$ cat src/rtl/forney_pkg.sv
// rtl/forney_pkg.sv - shared state encoding and sizing constants for the Forney frame controller
package forney_pkg;

  localparam int T       = 11;
  localparam int LANES   = 32;
  localparam int DEG_W   = 4;
  localparam int CNT_W   = 4;
  localparam int TMO_W   = 8;
  localparam int SAT_LIM = T + 1;

  typedef enum logic [2:0] {
    IDLE,
    SEARCH,
    DRAIN,
    FLUSH,
    REPORT
  } state_t;

endpackage

$ cat src/rtl/forney_frame_ctrl_hit_popcount_sat.sv
// rtl/forney_frame_ctrl_hit_popcount_sat.sv - combinational lane popcount clipped to the saturation limit
module hit_popcount_sat #(
  parameter int LANES = 32,
  parameter int CNT_W = 4,
  parameter int SAT   = 12
) (
  input  logic [LANES-1:0] hit_mask,
  output logic [CNT_W-1:0] hit_cnt
);

  localparam int SUM_W = $clog2(LANES + 1);
  localparam logic [SUM_W-1:0] SAT_S = SUM_W'(SAT);

  logic [SUM_W-1:0] sum;

  always_comb begin
    sum = '0;
    for (int i = 0; i < LANES; i++) begin
      sum = sum + SUM_W'(hit_mask[i]);
    end
    hit_cnt = (sum > SAT_S) ? CNT_W'(SAT) : CNT_W'(sum);
  end

endmodule

$ cat src/rtl/forney_frame_ctrl.sv
// rtl/forney_frame_ctrl.sv - per-codeword Forney sequencer: hit/emit counting, verdict, flush
// Optional drain watchdog enabled by FORNEY_DRAIN_TIMEOUT_EN.
module forney_frame_ctrl
  import forney_pkg::*;
#(
  parameter int LANES = forney_pkg::LANES,
  parameter int T     = forney_pkg::T,
  parameter int DEG_W = forney_pkg::DEG_W,
  parameter int CNT_W = forney_pkg::CNT_W,
  parameter int TMO_W = forney_pkg::TMO_W
) (
  input  logic             clk_i,
  input  logic             rst_ni,
  input  logic             cw_start_i,
  input  logic [DEG_W-1:0] deg_lambda_i,
  input  logic             chien_vld_i,
  input  logic [LANES-1:0] hit_mask_i,
  input  logic             chien_last_i,
  input  logic             fny_vld_i,
  input  logic             corr_rdy_i,
  input  logic             abort_i,
  output logic             s1_rdy_o,
  output logic             fny_flush_o,
  output logic             busy_o,
  output logic             cw_done_o,
  output logic             cw_fail_o,
  output logic [CNT_W-1:0] err_cnt_o,
  output logic             proto_err_o
);

  localparam logic [CNT_W-1:0] SAT_C = CNT_W'(T + 1);

  state_t           state_q, state_d;
  logic [DEG_W-1:0] deg_q, deg_d;
  logic [CNT_W-1:0] hit_q, hit_d, emit_q, emit_d;
  logic             fail_q, fail_d, verdict_q, verdict_d;
  logic [CNT_W-1:0] batch_cnt, hit_new, hit_eff, emit_inc;
  logic [CNT_W:0]   hit_sum;
  logic             evt_err, tmo_hit;

  hit_popcount_sat #(
    .LANES (LANES),
    .CNT_W (CNT_W),
    .SAT   (T + 1)
  ) u_popcount (
    .hit_mask (hit_mask_i),
    .hit_cnt  (batch_cnt)
  );

  assign hit_sum  = {1'b0, hit_q} + {1'b0, batch_cnt};
  assign hit_new  = (hit_sum > {1'b0, SAT_C}) ? SAT_C : hit_sum[CNT_W-1:0];
  assign emit_inc = (emit_q == SAT_C) ? emit_q : emit_q + CNT_W'(1);

`ifdef FORNEY_DRAIN_TIMEOUT_EN
  logic [TMO_W-1:0] tmo_q;

  assign tmo_hit = (tmo_q == '1);

  always_ff @(posedge clk_i or negedge rst_ni) begin
    if (!rst_ni) begin
      tmo_q <= '0;
    end else if (state_q != DRAIN || fny_vld_i) begin
      tmo_q <= '0;
    end else if (!tmo_hit) begin
      tmo_q <= tmo_q + TMO_W'(1);
    end
  end
`else
  // No watchdog: DRAIN waits for the serializer without bound.
  assign tmo_hit = (TMO_W < 0);
`endif

  always_ff @(posedge clk_i or negedge rst_ni) begin
    if (!rst_ni) begin
      state_q   <= IDLE;
      deg_q     <= '0;
      hit_q     <= '0;
      emit_q    <= '0;
      fail_q    <= 1'b0;
      verdict_q <= 1'b0;
    end else begin
      state_q   <= state_d;
      deg_q     <= deg_d;
      hit_q     <= hit_d;
      emit_q    <= emit_d;
      fail_q    <= fail_d;
      verdict_q <= verdict_d;
    end
  end

  always_comb begin
    state_d   = state_q;
    deg_d     = deg_q;
    hit_d     = hit_q;
    emit_d    = emit_q;
    fail_d    = fail_q;
    verdict_d = verdict_q;
    hit_eff   = hit_q;
    evt_err   = 1'b0;

    case (state_q)
      IDLE: begin
        if (cw_start_i) begin
          deg_d     = deg_lambda_i;
          hit_d     = '0;
          emit_d    = '0;
          fail_d    = 1'b0;
          verdict_d = 1'b0;
          state_d   = SEARCH;
        end
      end
      SEARCH: begin
        if (chien_vld_i) begin
          hit_eff = hit_new;
          hit_d   = hit_new;
          if (chien_last_i) state_d = DRAIN;
        end
        // An emission is legal only while it stays within the roots found so far.
        if (fny_vld_i) begin
          if (emit_q >= hit_eff) begin
            evt_err = 1'b1;
            fail_d  = 1'b1;
            state_d = FLUSH;
          end else begin
            emit_d = emit_inc;
          end
        end
      end
      DRAIN: begin
        evt_err = chien_vld_i;
        if (hit_q == SAT_C) begin
          fail_d  = 1'b1;
          state_d = FLUSH;
        end else if (fny_vld_i && emit_q >= hit_q) begin
          evt_err = 1'b1;
          fail_d  = 1'b1;
          state_d = FLUSH;
        end else if (fny_vld_i) begin
          emit_d = emit_inc;
        end else if (tmo_hit) begin
          evt_err = 1'b1;
          fail_d  = 1'b1;
          state_d = FLUSH;
        end else if (emit_q == hit_q) begin
          state_d = REPORT;
        end
      end
      FLUSH:   state_d = REPORT;
      REPORT:  state_d = IDLE;
      default: state_d = IDLE;
    endcase

    // Abort overrides whatever else happened this cycle.
    if (abort_i && state_q != IDLE) begin
      state_d = FLUSH;
      fail_d  = 1'b1;
      hit_d   = hit_q;
      emit_d  = emit_q;
      evt_err = 1'b0;
    end

    if (state_d == REPORT) begin
      verdict_d = fail_d | (int'(hit_d) != int'(deg_q)) | (int'(deg_q) > T);
    end
  end

  assign s1_rdy_o    = corr_rdy_i & (state_q == SEARCH || state_q == DRAIN);
  assign fny_flush_o = (state_q == FLUSH);
  assign busy_o      = (state_q != IDLE);
  assign cw_done_o   = (state_q == REPORT);
  assign cw_fail_o   = verdict_q;
  assign err_cnt_o   = hit_q;
  assign proto_err_o = evt_err | (cw_start_i & (state_q != IDLE));

endmodule

$ cat config.mk
export PLATFORM = asap7
export DESIGN_NAME = forney_frame_ctrl
export DESIGN_NICKNAME = d
export VERILOG_FILES = /design/src/rtl/forney_pkg.sv /design/src/rtl/forney_frame_ctrl_hit_popcount_sat.sv /design/src/rtl/forney_frame_ctrl.sv
export SDC_FILE = /design/constraint.sdc
export NUM_CORES = 1
export LEC_CHECK = 0
export ABC_AREA = 1
export BUFFER_PORTS_ARGS = -buffer_cell BUFx2_ASAP7_75t_R
export CAP_MARGIN = 40
export CORE_ASPECT_RATIO = 1.25
export CORE_UTILIZATION = 61
export CORNER = BC
export DETAILED_ROUTE_END_ITERATION = 10
export PLACE_DENSITY = 0.88
export SLEW_MARGIN = 20
export SYNTH_ARGS = -nofsm -noshare
export SYNTH_HDL_FRONTEND = slang
export SYNTH_SLANG_ARGS = --single-unit
$ cat constraint.sdc
# times in ps, capacitances in fF
create_clock -name clk_i -period 2420 [get_ports clk_i]
set_input_delay 242 -clock clk_i [delete_from_list [all_inputs] [get_ports clk_i]]
set_output_delay 242 -clock clk_i [all_outputs]
set_load 1 [all_outputs]
# [Word level (Yosys, flattened, before mapping)]
# Cells that the tools add are included.
[totals] regBits=17 inputBits=44 out_inout_bits=10 word_cells=118
[op_classes] addsub=33 n_lt_le_gt_ge=5 n_eq_ne=15 mux=42 bitwise_logic=6 reduce_logical=11
[ops] op="$add 6x1->6" n=30
[ops] op="$mux 4" n=13
[ops] op="$mux 3" n=10
[ops] op="$mux 1" n=14
[ops] op="$ne 2x2->1 const B" n=6
[ops] op="$pmux 3 s4" n=1
[ops] op="$pmux 4 s3" n=1
[ops] op="$eq 4x4->1 const B" n=2
[ops] op="$ge 4x4->1" n=2
[ops] op="$pmux 4 s2" n=1
[ops] op="$reduce_and 8->1" n=1
[ops] op="$eq 3x2->1 const B" n=2
[ops] op="$eq 3x3->1 const B" n=2
[ops] op="$gt 6x4->1 const B" n=1
[ops] op="$reduce_bool 3->1" n=2
[ops] op="$add 4x4->5" n=1
[ops] op="$gt 5x4->1 const B" n=1
[ops] op="$add 4x1->4 const B" n=1
[ops] op="$eq 4x4->1" n=1
[ops] op="$gt 4x4->1 const B" n=1
[ops] op="$ne 4x4->1" n=1
[ops] op="$reduce_and 2->1" n=2
[ops] op="$reduce_bool 2->1" n=2
[ops] op="$eq 3x1->1 const B" n=1
[ops] op="9 further kinds" n=13

# [Longest topological paths before layout]
# Gate-level depths: netlist (run 1).
[logic_depth] word_depth=46 ltp_mapped=35 mapped_depth_nobuf=35

# [Cells and area by module]
# From an unflattened synthesis (run 1), not the netlist that was laid out.
[hier_totals] hier_cells=332 area_unflattened_um2=37.208
[modules_own_cells] mod="forney_frame_ctrl" n_inst=1 cells_per_inst=228 area_each_um2=26.404 seq_area_each_um2=6.444
[modules_own_cells] mod="hit_popcount_sat" n_inst=1 cells_per_inst=104 area_each_um2=10.804 seq_area_each_um2=0.000

# [Least setup slack after synthesis (run 1)]
# No wires, ideal clock.
[synth_path] kind="input-to-output" from="input port hit_mask_i[1]" to="output port proto_err_o" arrival_time_ps=927.1 required_time_ps=2178.0 path_slack_ps=1250.9 stages=35 path_buffers=0 path_cell_list="XNOR2x2 FAx1 INVx1 FAx1 INVx1 FAx1 INVx1 FAx1 INVx1 FAx1 INVx1 FAx1 FAx1 INVx2 FAx1 XOR2x2 OAI21x1 INVx2 AOI21x1 NAND3x1 OAI21x1 AOI21x1 FAx1 NOR2x1 INVx1 NOR2x1 INVx1 OAI21x1 INVx1 OAI21x1 NOR2x1 NOR2x1 NOR2x1 AOI21x1 OAI21x1"
[synth_between] elab_chain_cells=44
[synth_rtl] item="start: declaration" line="forney_frame_ctrl.sv:17" rtl="input logic [LANES-1:0] hit_mask_i,"
[synth_rtl] item="$add 1x1->2 (*)" line="forney_frame_ctrl_hit_popcount_sat.sv:19" rtl="sum = sum + SUM_W'(hit_mask[i]);"
[synth_rtl] item="$add 6x1->6 (*) (30 in a row)" line="forney_frame_ctrl_hit_popcount_sat.sv:19"
[synth_rtl] item="$gt 6x4->1" line="forney_frame_ctrl_hit_popcount_sat.sv:21" rtl="hit_cnt = (sum > SAT_S) ? CNT_W'(SAT) : CNT_W'(sum);"
[synth_rtl] item="$mux 4 (*)" line="forney_frame_ctrl_hit_popcount_sat.sv:21"
[synth_rtl] item="$add 4x4->5 (*)" line="forney_frame_ctrl.sv:50" rtl="assign hit_sum = {1'b0, hit_q} + {1'b0, batch_cnt};"
[synth_rtl] item="$gt 5x4->1" line="forney_frame_ctrl.sv:51" rtl="assign hit_new = (hit_sum > {1'b0, SAT_C}) ? SAT_C : hit_sum[CNT_W-1:0];"
[synth_rtl] item="$mux 4 (*)" line="forney_frame_ctrl.sv:51"
[synth_rtl] item="$mux 4 (*)" line="forney_frame_ctrl.sv:113" rtl="if (chien_vld_i) begin"
[synth_rtl] item="$mux 4 (*)" line="forney_frame_ctrl.sv:101" rtl="case (state_q)"
[synth_rtl] item="$ge 4x4->1 (*)" line="forney_frame_ctrl.sv:120" rtl="if (emit_q >= hit_eff) begin"
[synth_rtl] item="$mux 1 (*)" line="forney_frame_ctrl.sv:120"
[synth_rtl] item="$mux 1 (*)" line="forney_frame_ctrl.sv:119" rtl="if (fny_vld_i) begin"
[synth_rtl] item="$pmux 1 s2 (*)" line="forney_frame_ctrl.sv:101"
[synth_rtl] item="$mux 1 (*)" line="forney_frame_ctrl.sv:154" rtl="if (abort_i && state_q != IDLE) begin"
[synth_rtl] item="$or 1x1->1 (*)" line="forney_frame_ctrl.sv:173" rtl="assign proto_err_o = evt_err | (cw_start_i & (state_q != IDLE));"
[synth_rtl] item="end: declaration" line="forney_frame_ctrl.sv:28" rtl="output logic proto_err_o"
# Every way passes the cells marked *; elsewhere a longest branch is shown, timed or not. The select of a mux whose other input is x is not followed.

# [Worst setup path after layout (run 1)]
# Same ends and word-level chain as after synthesis.

==> impl_metrics.yaml, run 1 <==
sta:
  period_needed_ps: 1236
  slew_violations: 0
  fmaxAchievable_mhz: 809
  maxSlewHeadroom_pct: 64.2
  grt_setup_unrepaired: "false"
  setup-tns-final_ps: 0
  worst_hold_slack_ps: 51.5
  timing.final.crit_share_pct: 51.1
  worst_pin_slew_ps: 114
  setup_viol: 0
  hold_viol_final: 0
  skew_ps: 2.51
drt:
  drt_iter0_drc: 36
  wirelength_microns: 619
  wire_per_inst_microns: 1.40
  antenna_left: 0
  via_per_inst: 5.83
  drc_errors: 0
  m2Wirelength_microns: 180
  wl_m4_microns: 52
  wl_m3_microns: 359
  vias: 2573
  dr.pass1.iters: 2
setup_path:
  cp.arrival_ps: 994
  crit_fanout: 5
  reg2reg_slack_ps: 2093
  cp_slowest_cell: "FAx1"
  end_kind: "output port"
  crit_type: "in -> out"
  slowest_delay_ps: 66
  cp_common_cell: "FAx1"
  critPathLaunchType: "input port"
  required_ps: 2178
synthesis:
  syn_inst: 312
  yosys_warnings: 1
  ys_seq_area_share_pct: 18.7
  syn_area_per_cell_sq_um: 0.111
  synth_area_sq_um: 34.5
  ys_ff_latch: 17
  synth_cell_types: 28
clock_tree:
  numCtsBuffers: 3
  htreeDepth: 1
  cts-root-buf: "BUFx2"
  postCtsSetupBuffers: 0
  clock_sink_count: 17
  clk_latency_ps: 33
  cts_tree: "done"
  ctsResizeCount: 0
  ctsHoldBuffers: 0
  cts_buffer_depth: 2
  clkSlewWorstSetupHoldPaths_ps: 24
floorplan:
  die_x_microns: 8.73
  rows: 30
  dieArea_sq_um: 90.8
  die_h_microns: 10.4
  start_util_pct: 63.6
  core_sq_um: 54.2
  boundaryPins: 54
final_layout:
  num-fill-cells: 275
  fin_util_pct: 75.6
  syn2layout_area_growth_pct: 18.8
  mostFrequentLayoutCells: "INVx1 (90), BUFx2 (56), NAND2x1 (27), FAx1 (26), NOR2x1 (25)"
  fin_nets: 452
  final_common_cell: "INVx1"
  n_antenna_cell: 0
  drive_gt1_share_pct: 24.9
global_route:
  grt_max_degree: 18
  track_usage_pct: 8.77
  grt_pass1_wl_microns: 1070
  gr-total-overflow: 0
  first_global_vias: 2641
placed_design:
  port_buffers: 53
  gp_congestion: 0.521
  dp_hpwl_microns: 566
outcome:
  status: "complete, no violations"
run:
  max-cap-violations: 0
min_path:
  hold_class: "reg -> reg"
[worst paths after layout]
check	startpoint	endpoint	cells after the start
worst max-delay path	hit_mask_i[1]	proto_err_o	37
worst max register to register	err_cnt_o[1]	emit_q[1]	17
worst min register to register	deg_q[1]	deg_q[1]	2
worst min-delay path	deg_q[1]	deg_q[1]	2
min in group asynchronous	rst_ni	emit_q[0]	1
max in group asynchronous	rst_ni	err_cnt_o[2]	1
[final cells by class]
type / count / area, sq um / area share [%]
tie: 17 / 0.744 / 1.81
multi-input combinational: 195 / 23.5 / 57.3
timing repair buffer: 53 / 3.86 / 9.43
clock buffer: 4 / 0.452 / 1.10
inverter: 95 / 4.23 / 10.3
tap: 60 / 1.75 / 4.27
sequential: 17 / 6.44 / 15.7
[state kept, by name, indices dropped and copies added, names as in the netlist]
register,count
deg_q,4
state_q,3
err_cnt_o,4
emit_q,4
cw_fail_o,1
fail_q,1
[cells by family after synthesis]
kind of cell	share of synthesized area [%]
compound gates	21.0
xor+xnor	6.59
fa+ha+maj	15.8
buf+inv	13.1
flops	18.7
other cells	0.127
simple gates	24.8
[synth_stat cells]
library cell | instances | area share (%)
OAI21x1 | 21 | 7.1
XOR2x1 | 2 | 1.0
AO21x1 | 13 | 3.3
AO221x1 | 1 | 0.42
BUFx2 | 4 | 0.84
AOI22x1 | 2 | 0.84
INVx1 | 90 | 11
TIEHIx1 | 1 | 0.13
OR2x2 | 1 | 0.25
MAJx2 | 1 | 0.38
AND3x1 | 12 | 3.0
AO32x1 | 1 | 0.34
NAND2x1 | 27 | 6.8
NAND3x1 | 8 | 3.7
AOI21x1 | 19 | 6.4
FAx1 | 26 | 15
NOR3x1 | 1 | 0.46
OR4x1 | 3 | 0.89
XOR2x2 | 10 | 4.6
XNOR2x2 | 2 | 0.93
NOR2x2 | 1 | 0.42
INVx2 | 5 | 0.84
OA211x2 | 3 | 1.0
OA21x2 | 4 | 1.2
DFFASRHQNx1 | 17 | 19
AO22x1 | 1 | 0.38
AND2x2 | 11 | 2.8
NOR2x1 | 25 | 6.3
[routing by layer]
metal,GRT usage [%],vias up,part of all wire [%]
M7,0,-,0
M6,0,0,0
M5,2.78,0,4.2
M4,2.25,27,8.4
M3,21.2,132,58
M2,15.8,1410,29
M1,-,1004,-
[stage by stage]
step                instance area, sq um  cells  worst slack (ps)
floorplan                           35.2    328              1251
global placement                    40.5    437              1198
detailed placement                  40.5    437              1182
CTS                                 41.0    441              1181
global route                        41.0    441              1147
finish                              41.0    441              1184
[critical path, delay by kind of cell]
family | cells | cell delay, ps
xor gates and xnor gates | 1 | 26
buffers and inverters | 12 | 168
AOI/OAI and AO/OA | 7 | 93
adders and majority gates | 9 | 352
and+or+nand+nor | 8 | 106
Power of run 1 is left out: the tool's default activity adds up to more than one toggle a clock period on the data nets, which glitch-free logic cannot reach.
==> run 2: changes to the inputs <==
--- a/config.mk
+++ b/config.mk
@@ -9,10 +9,10 @@
 export BUFFER_PORTS_ARGS = -buffer_cell BUFx2_ASAP7_75t_R
 export CAP_MARGIN = 40
 export CORE_ASPECT_RATIO = 1.25
-export CORE_UTILIZATION = 61
+export CORE_UTILIZATION = 57
 export CORNER = BC
 export DETAILED_ROUTE_END_ITERATION = 10
-export PLACE_DENSITY = 0.88
+export PLACE_DENSITY = 0.83
 export SLEW_MARGIN = 20
 export SYNTH_ARGS = -nofsm -noshare
 export SYNTH_HDL_FRONTEND = slang
==> constraint.sdc (replaced) <==
# times in ps, capacitances in fF
create_clock -name clk_i -period 1205 [get_ports clk_i]
set_input_delay 120.5 -clock clk_i [delete_from_list [all_inputs] [get_ports clk_i]]
set_output_delay 120.5 -clock clk_i [all_outputs]
set_load 1 [all_outputs]
==> run 2 against run 1 <==
Hold slack improved by 0.65 ps. First-iteration DRC count decreased by 58%. Global-route usage decreased by 0.12 points. Critical endpoint unchanged.
==> impl_metrics.yaml, run 2 (same netlist as run 1, synthesis figures left out) <==
drt:
  wirelength_microns: 609
  via_per_inst: 5.82
  dr.pass1.iters: 4
  antenna_left: 0
  drt_iter0_drc: 15
  vias: 2579
  drc_errors: 0
  wire_per_inst_microns: 1.37
clock_tree:
  numCtsBuffers: 3
  cts_tree: "done"
  clkSlewWorstSetupHoldPaths_ps: 24
  ctsHoldBuffers: 0
  cts-root-buf: "BUFx2"
  clock_sink_count: 17
  htreeDepth: 1
  clk_latency_ps: 33
  cts_buffer_depth: 2
  ctsResizeCount: 0
  postCtsSetupBuffers: 0
final_layout:
  final_common_cell: "INVx1"
  fin_util_pct: 70.9
  regArea_sq_um: 6.44
  num-fill-cells: 323
  drive_gt1_share_pct: 24.9
  fin_nets: 452
  n_antenna_cell: 0
  mostFrequentLayoutCells: "INVx1 (90), BUFx2 (56), NAND2x1 (27), FAx1 (26), NOR2x1 (25)"
  final_cells: 443
  multi_input_area_sq_um: 23.5
  syn2layout_area_growth_pct: 18.9
setup_path:
  regToRegStartpoint: "err_cnt_o[1]"
  required_ps: 1085
  slowest_delay_ps: 67
  r2r_cells: 17
  r2r_end: "emit_q[1]"
  cp.arrival_ps: 881
  reg2reg_slack_ps: 876
  cp_top_family: "adder cells"
  critPathLaunchType: "input port"
  crit_type: "in -> out"
  cp_common_cell: "FAx1"
  cp_slowest_cell: "FAx1"
  end_kind: "output port"
  cp_num_buf_inv: 12
  crit_fanout: 5
sta:
  setup_viol: 0
  skew_ps: 2.96
  fmaxAchievable_mhz: 999
  slew_violations: 0
  grt_setup_unrepaired: "false"
  maxSlewHeadroom_pct: 65.5
  setup-tns-final_ps: 0
  hold_viol_final: 0
  worst_pin_slew_ps: 110
  timing.final.crit_share_pct: 83.1
  period_needed_ps: 1001
outcome:
  status: "complete, no violations"
placed_design:
  dp_hpwl_microns: 564
  port_buffers: 53
  placed_cells: 439
  gp_congestion: 0.535
global_route:
  first_global_vias: 2677
  grt_max_degree: 18
  grt_pass1_wl_microns: 1100
  track_usage_pct: 8.66
  gr-total-overflow: 0
min_path:
  hold_start: "deg_q[1]"
  hold_class: "reg -> reg"
  hold_path_end: "deg_q[1]"
  worstHoldPathCells: 2
floorplan:
  boundaryPins: 54
  core_sq_um: 57.9
  start_util_pct: 59.7
  die_x_microns: 8.96
  dieArea_sq_um: 95.9
  die_h_microns: 10.7
  rows: 31
run:
  max-cap-violations: 0
run 2: per-layer routing:
| metal | routed length (microns) | track usage (%) |
|---|---|---|
| M2 | 170 | 15.7 |
| M3 | 353 | 21.1 |
| M4 | 59 | 2.51 |
| M5 | 25 | 1.95 |
| M6 | 0 | 0 |
| M7 | 0 | 0 |
run 2: worst max-delay path by stage:
stage	start	end	slack (ps)	cells past startpoint
after global routing	hit_mask_i[0]	proto_err_o	164	37
final	hit_mask_i[0]	proto_err_o	204	37
after detailed placement	hit_mask_i[0]	proto_err_o	203	37
after CTS	hit_mask_i[0]	proto_err_o	202	37
after floorplan	hit_mask_i[1]	proto_err_o	279	35
after global placement	hit_mask_i[0]	proto_err_o	225	37
run 2: cell type report:
| cell class | count | area share [%] |
|---|---|---|
| clock buffer | 4 | 1.10 |
| multi-input combinational | 195 | 57.3 |
| tap | 62 | 4.40 |
| timing repair buffer | 53 | 9.41 |
| sequential | 17 | 15.7 |
| tie | 17 | 1.81 |
| inverter | 95 | 10.3 |
run 2: worst reg2reg max path, stage delays in order, from the launching register on:
cell         delay [ps]
DFFASRHQNx1          54
INVx2                22
NAND3x1              23
OAI21x1              11
AOI21x1              15
FAx1                 19
NOR2x1               15
INVx1                17
NOR2x1               10
INVx1                 8
OAI21x1              16
NOR2x1               13
NOR2x1               11
NOR2x1                9
NOR2x1               13
OAI21x1              27
AND2x2               30
NOR2x2                7
run 2: metrics by stage:
step,setup WS [ps],area [sq um],hold WS (ps)
2_1_floorplan,279,35.2,48.7
3_3_place_gp,225,40.6,50.0
3_5_place_dp,203,40.6,50.9
4_1_cts,202,41.0,51.7
5_1_grt,164,41.0,53.7
6_report,204,41.0,52.2
Power of run 2 is left out for the same reason.
==> run 3: changes to the inputs <==
==> constraint.sdc (replaced) <==
# times in ps, capacitances in fF
create_clock -name clk_i -period 990 [get_ports clk_i]
set_input_delay 99 -clock clk_i [delete_from_list [all_inputs] [get_ports clk_i]]
set_output_delay 99 -clock clk_i [all_outputs]
set_load 1 [all_outputs]
==> run 3 against run 2 <==
Non-clock buffer count is 2 higher. Via count is 1.6% lower. First-iteration DRC count grew to 2.9 times the previous value. Utilization is 0.30 points higher. Die area stayed put. Critical endpoint unchanged. Critical path type unchanged. Global-route usage is 0.24 points lower.
==> impl_metrics.yaml, run 3 (same netlist as run 1, synthesis figures left out) <==
setup_path:
  cp_slowest_cell: "FAx1"
  cp_common_cell: "FAx1"
  required_ps: 891
  crit_fanout: 5
  end_kind: "output port"
  cp.arrival_ps: 847
  critPathLaunchType: "input port"
  crit_type: "in -> out"
  slowest_delay_ps: 55
final_layout:
  mostFrequentLayoutCells: "INVx1 (90), BUFx2 (56), NAND2x1 (27), FAx1 (26), NOR2x1 (25)"
  final_common_cell: "INVx1"
  final_area_sq_um: 41.2
  fin_nets: 454
  n_antenna_cell: 0
  final_cells: 445
  drive_gt1_share_pct: 25.3
  syn2layout_area_growth_pct: 19.4
global_route:
  gr-total-overflow: 0
  grt_pass1_wl_microns: 1070
  first_global_vias: 2656
  track_usage_pct: 8.41
  grt_max_degree: 18
sta:
  setup-tns-final_ps: 0
  worst_pin_slew_ps: 110
  grt_setup_unrepaired: "false"
  setup_viol: 0
  skew_ps: 2.79
  setup_slack_ps: 44.5
  slew_violations: 0
  period_needed_ps: 946
  hold_viol_final: 0
  fmaxAchievable_mhz: 1060
  maxSlewHeadroom_pct: 65.7
  timing.final.crit_share_pct: 95.5
clock_tree:
  htreeDepth: 1
  cts_buffer_depth: 2
  clkSlewWorstSetupHoldPaths_ps: 24
  ctsResizeCount: 0
  cts_tree: "done"
  numCtsBuffers: 3
  clk_latency_ps: 34
  cts-root-buf: "BUFx2"
  ctsHoldBuffers: 0
  clock_sink_count: 17
floorplan:
  die_h_microns: 10.7
  core_sq_um: 57.9
  die_x_microns: 8.96
  rows: 31
  dieArea_sq_um: 95.9
  start_util_pct: 59.7
  boundaryPins: 54
drt:
  wire_per_inst_microns: 1.33
  dr.pass1.iters: 2
  vias: 2538
  drt_iter0_drc: 43
  antenna_left: 0
  wirelength_microns: 594
  via_per_inst: 5.70
  wl_m4_microns: 57
  m2Wirelength_microns: 179
  wl_m3_microns: 327
  drc_errors: 0
run:
  max-cap-violations: 0
placed_design:
  gp_congestion: 0.532
  dp_hpwl_microns: 548
  placed_cells: 439
  pre_cts_ws_ps: 32.3
  placed_area_sq_um: 40.6
  port_buffers: 53
min_path:
  hold_class: "reg -> reg"
outcome:
  status: "complete, no violations"
run 3: cell type report:
type / instances / area, sq um
Multi-Input combinational cell: 195 / 23.5
Fill cell: 321 / 16.6
Sequential cell: 17 / 6.44
Inverter: 95 / 4.23
Timing Repair Buffer: 55 / 4.04
Tap cell: 62 / 1.81
Tie cell: 17 / 0.744
Clock buffer: 4 / 0.452
run 3: final timing paths:
| check | cells after the start | slack (ps) | startpoint | to |
|---|---|---|---|---|
| setup / recovery | 37 | 44 | hit_mask_i[1] | proto_err_o |
| hold / removal | 2 | 52 | deg_q[1] | deg_q[1] |
| hold reg to reg | 2 | 52 | deg_q[1] | deg_q[1] |
| setup reg to reg | 17 | 658 | err_cnt_o[1] | emit_q[1] |
| max in group asynchronous | 1 | 909 | rst_ni | err_cnt_o[2] |
| min in group asynchronous | 1 | 69 | rst_ni | emit_q[1] |
run 3: repair_timing:
item	CTS	global route
setup buffers	0	2
hold endpoints to repair	0	0
endpoints found under the setup margin	0	1
run 3: critical path, delay by kind of cell:
kind | cells | cell delay [ps]
AO/OA/AOI/OAI | 8 | 106
buffers and inverters | 12 | 157
AND/OR/NAND/NOR | 6 | 85
adder cells (fa/ha/maj) | 9 | 326
XOR/XNOR | 2 | 66
run 3: per-stage QoR:
| stage | utilization, % | hold WS (ps) |
|---|---|---|
| final | 71.2 | 51.5 |
| after global routing | 71.2 | 53.4 |
| after CTS | 70.9 | 51.8 |
| after detailed placement | 70.2 | 51.1 |
| after global placement | 70.2 | 50.0 |
| after floorplan | - | 48.7 |
run 3: layer usage:
layer | vias to the layer above | track usage (%) | part of all wire (%)
M2 | 1352 | 15.7 | 30
M4 | 34 | 2.86 | 9.6
M5 | 0 | 2.58 | 5.1
M6 | 0 | 0 | 0
M1 | 1010 | - | -
M7 | - | 0 | 0
M3 | 142 | 19.4 | 55
Power of run 3 is left out for the same reason.
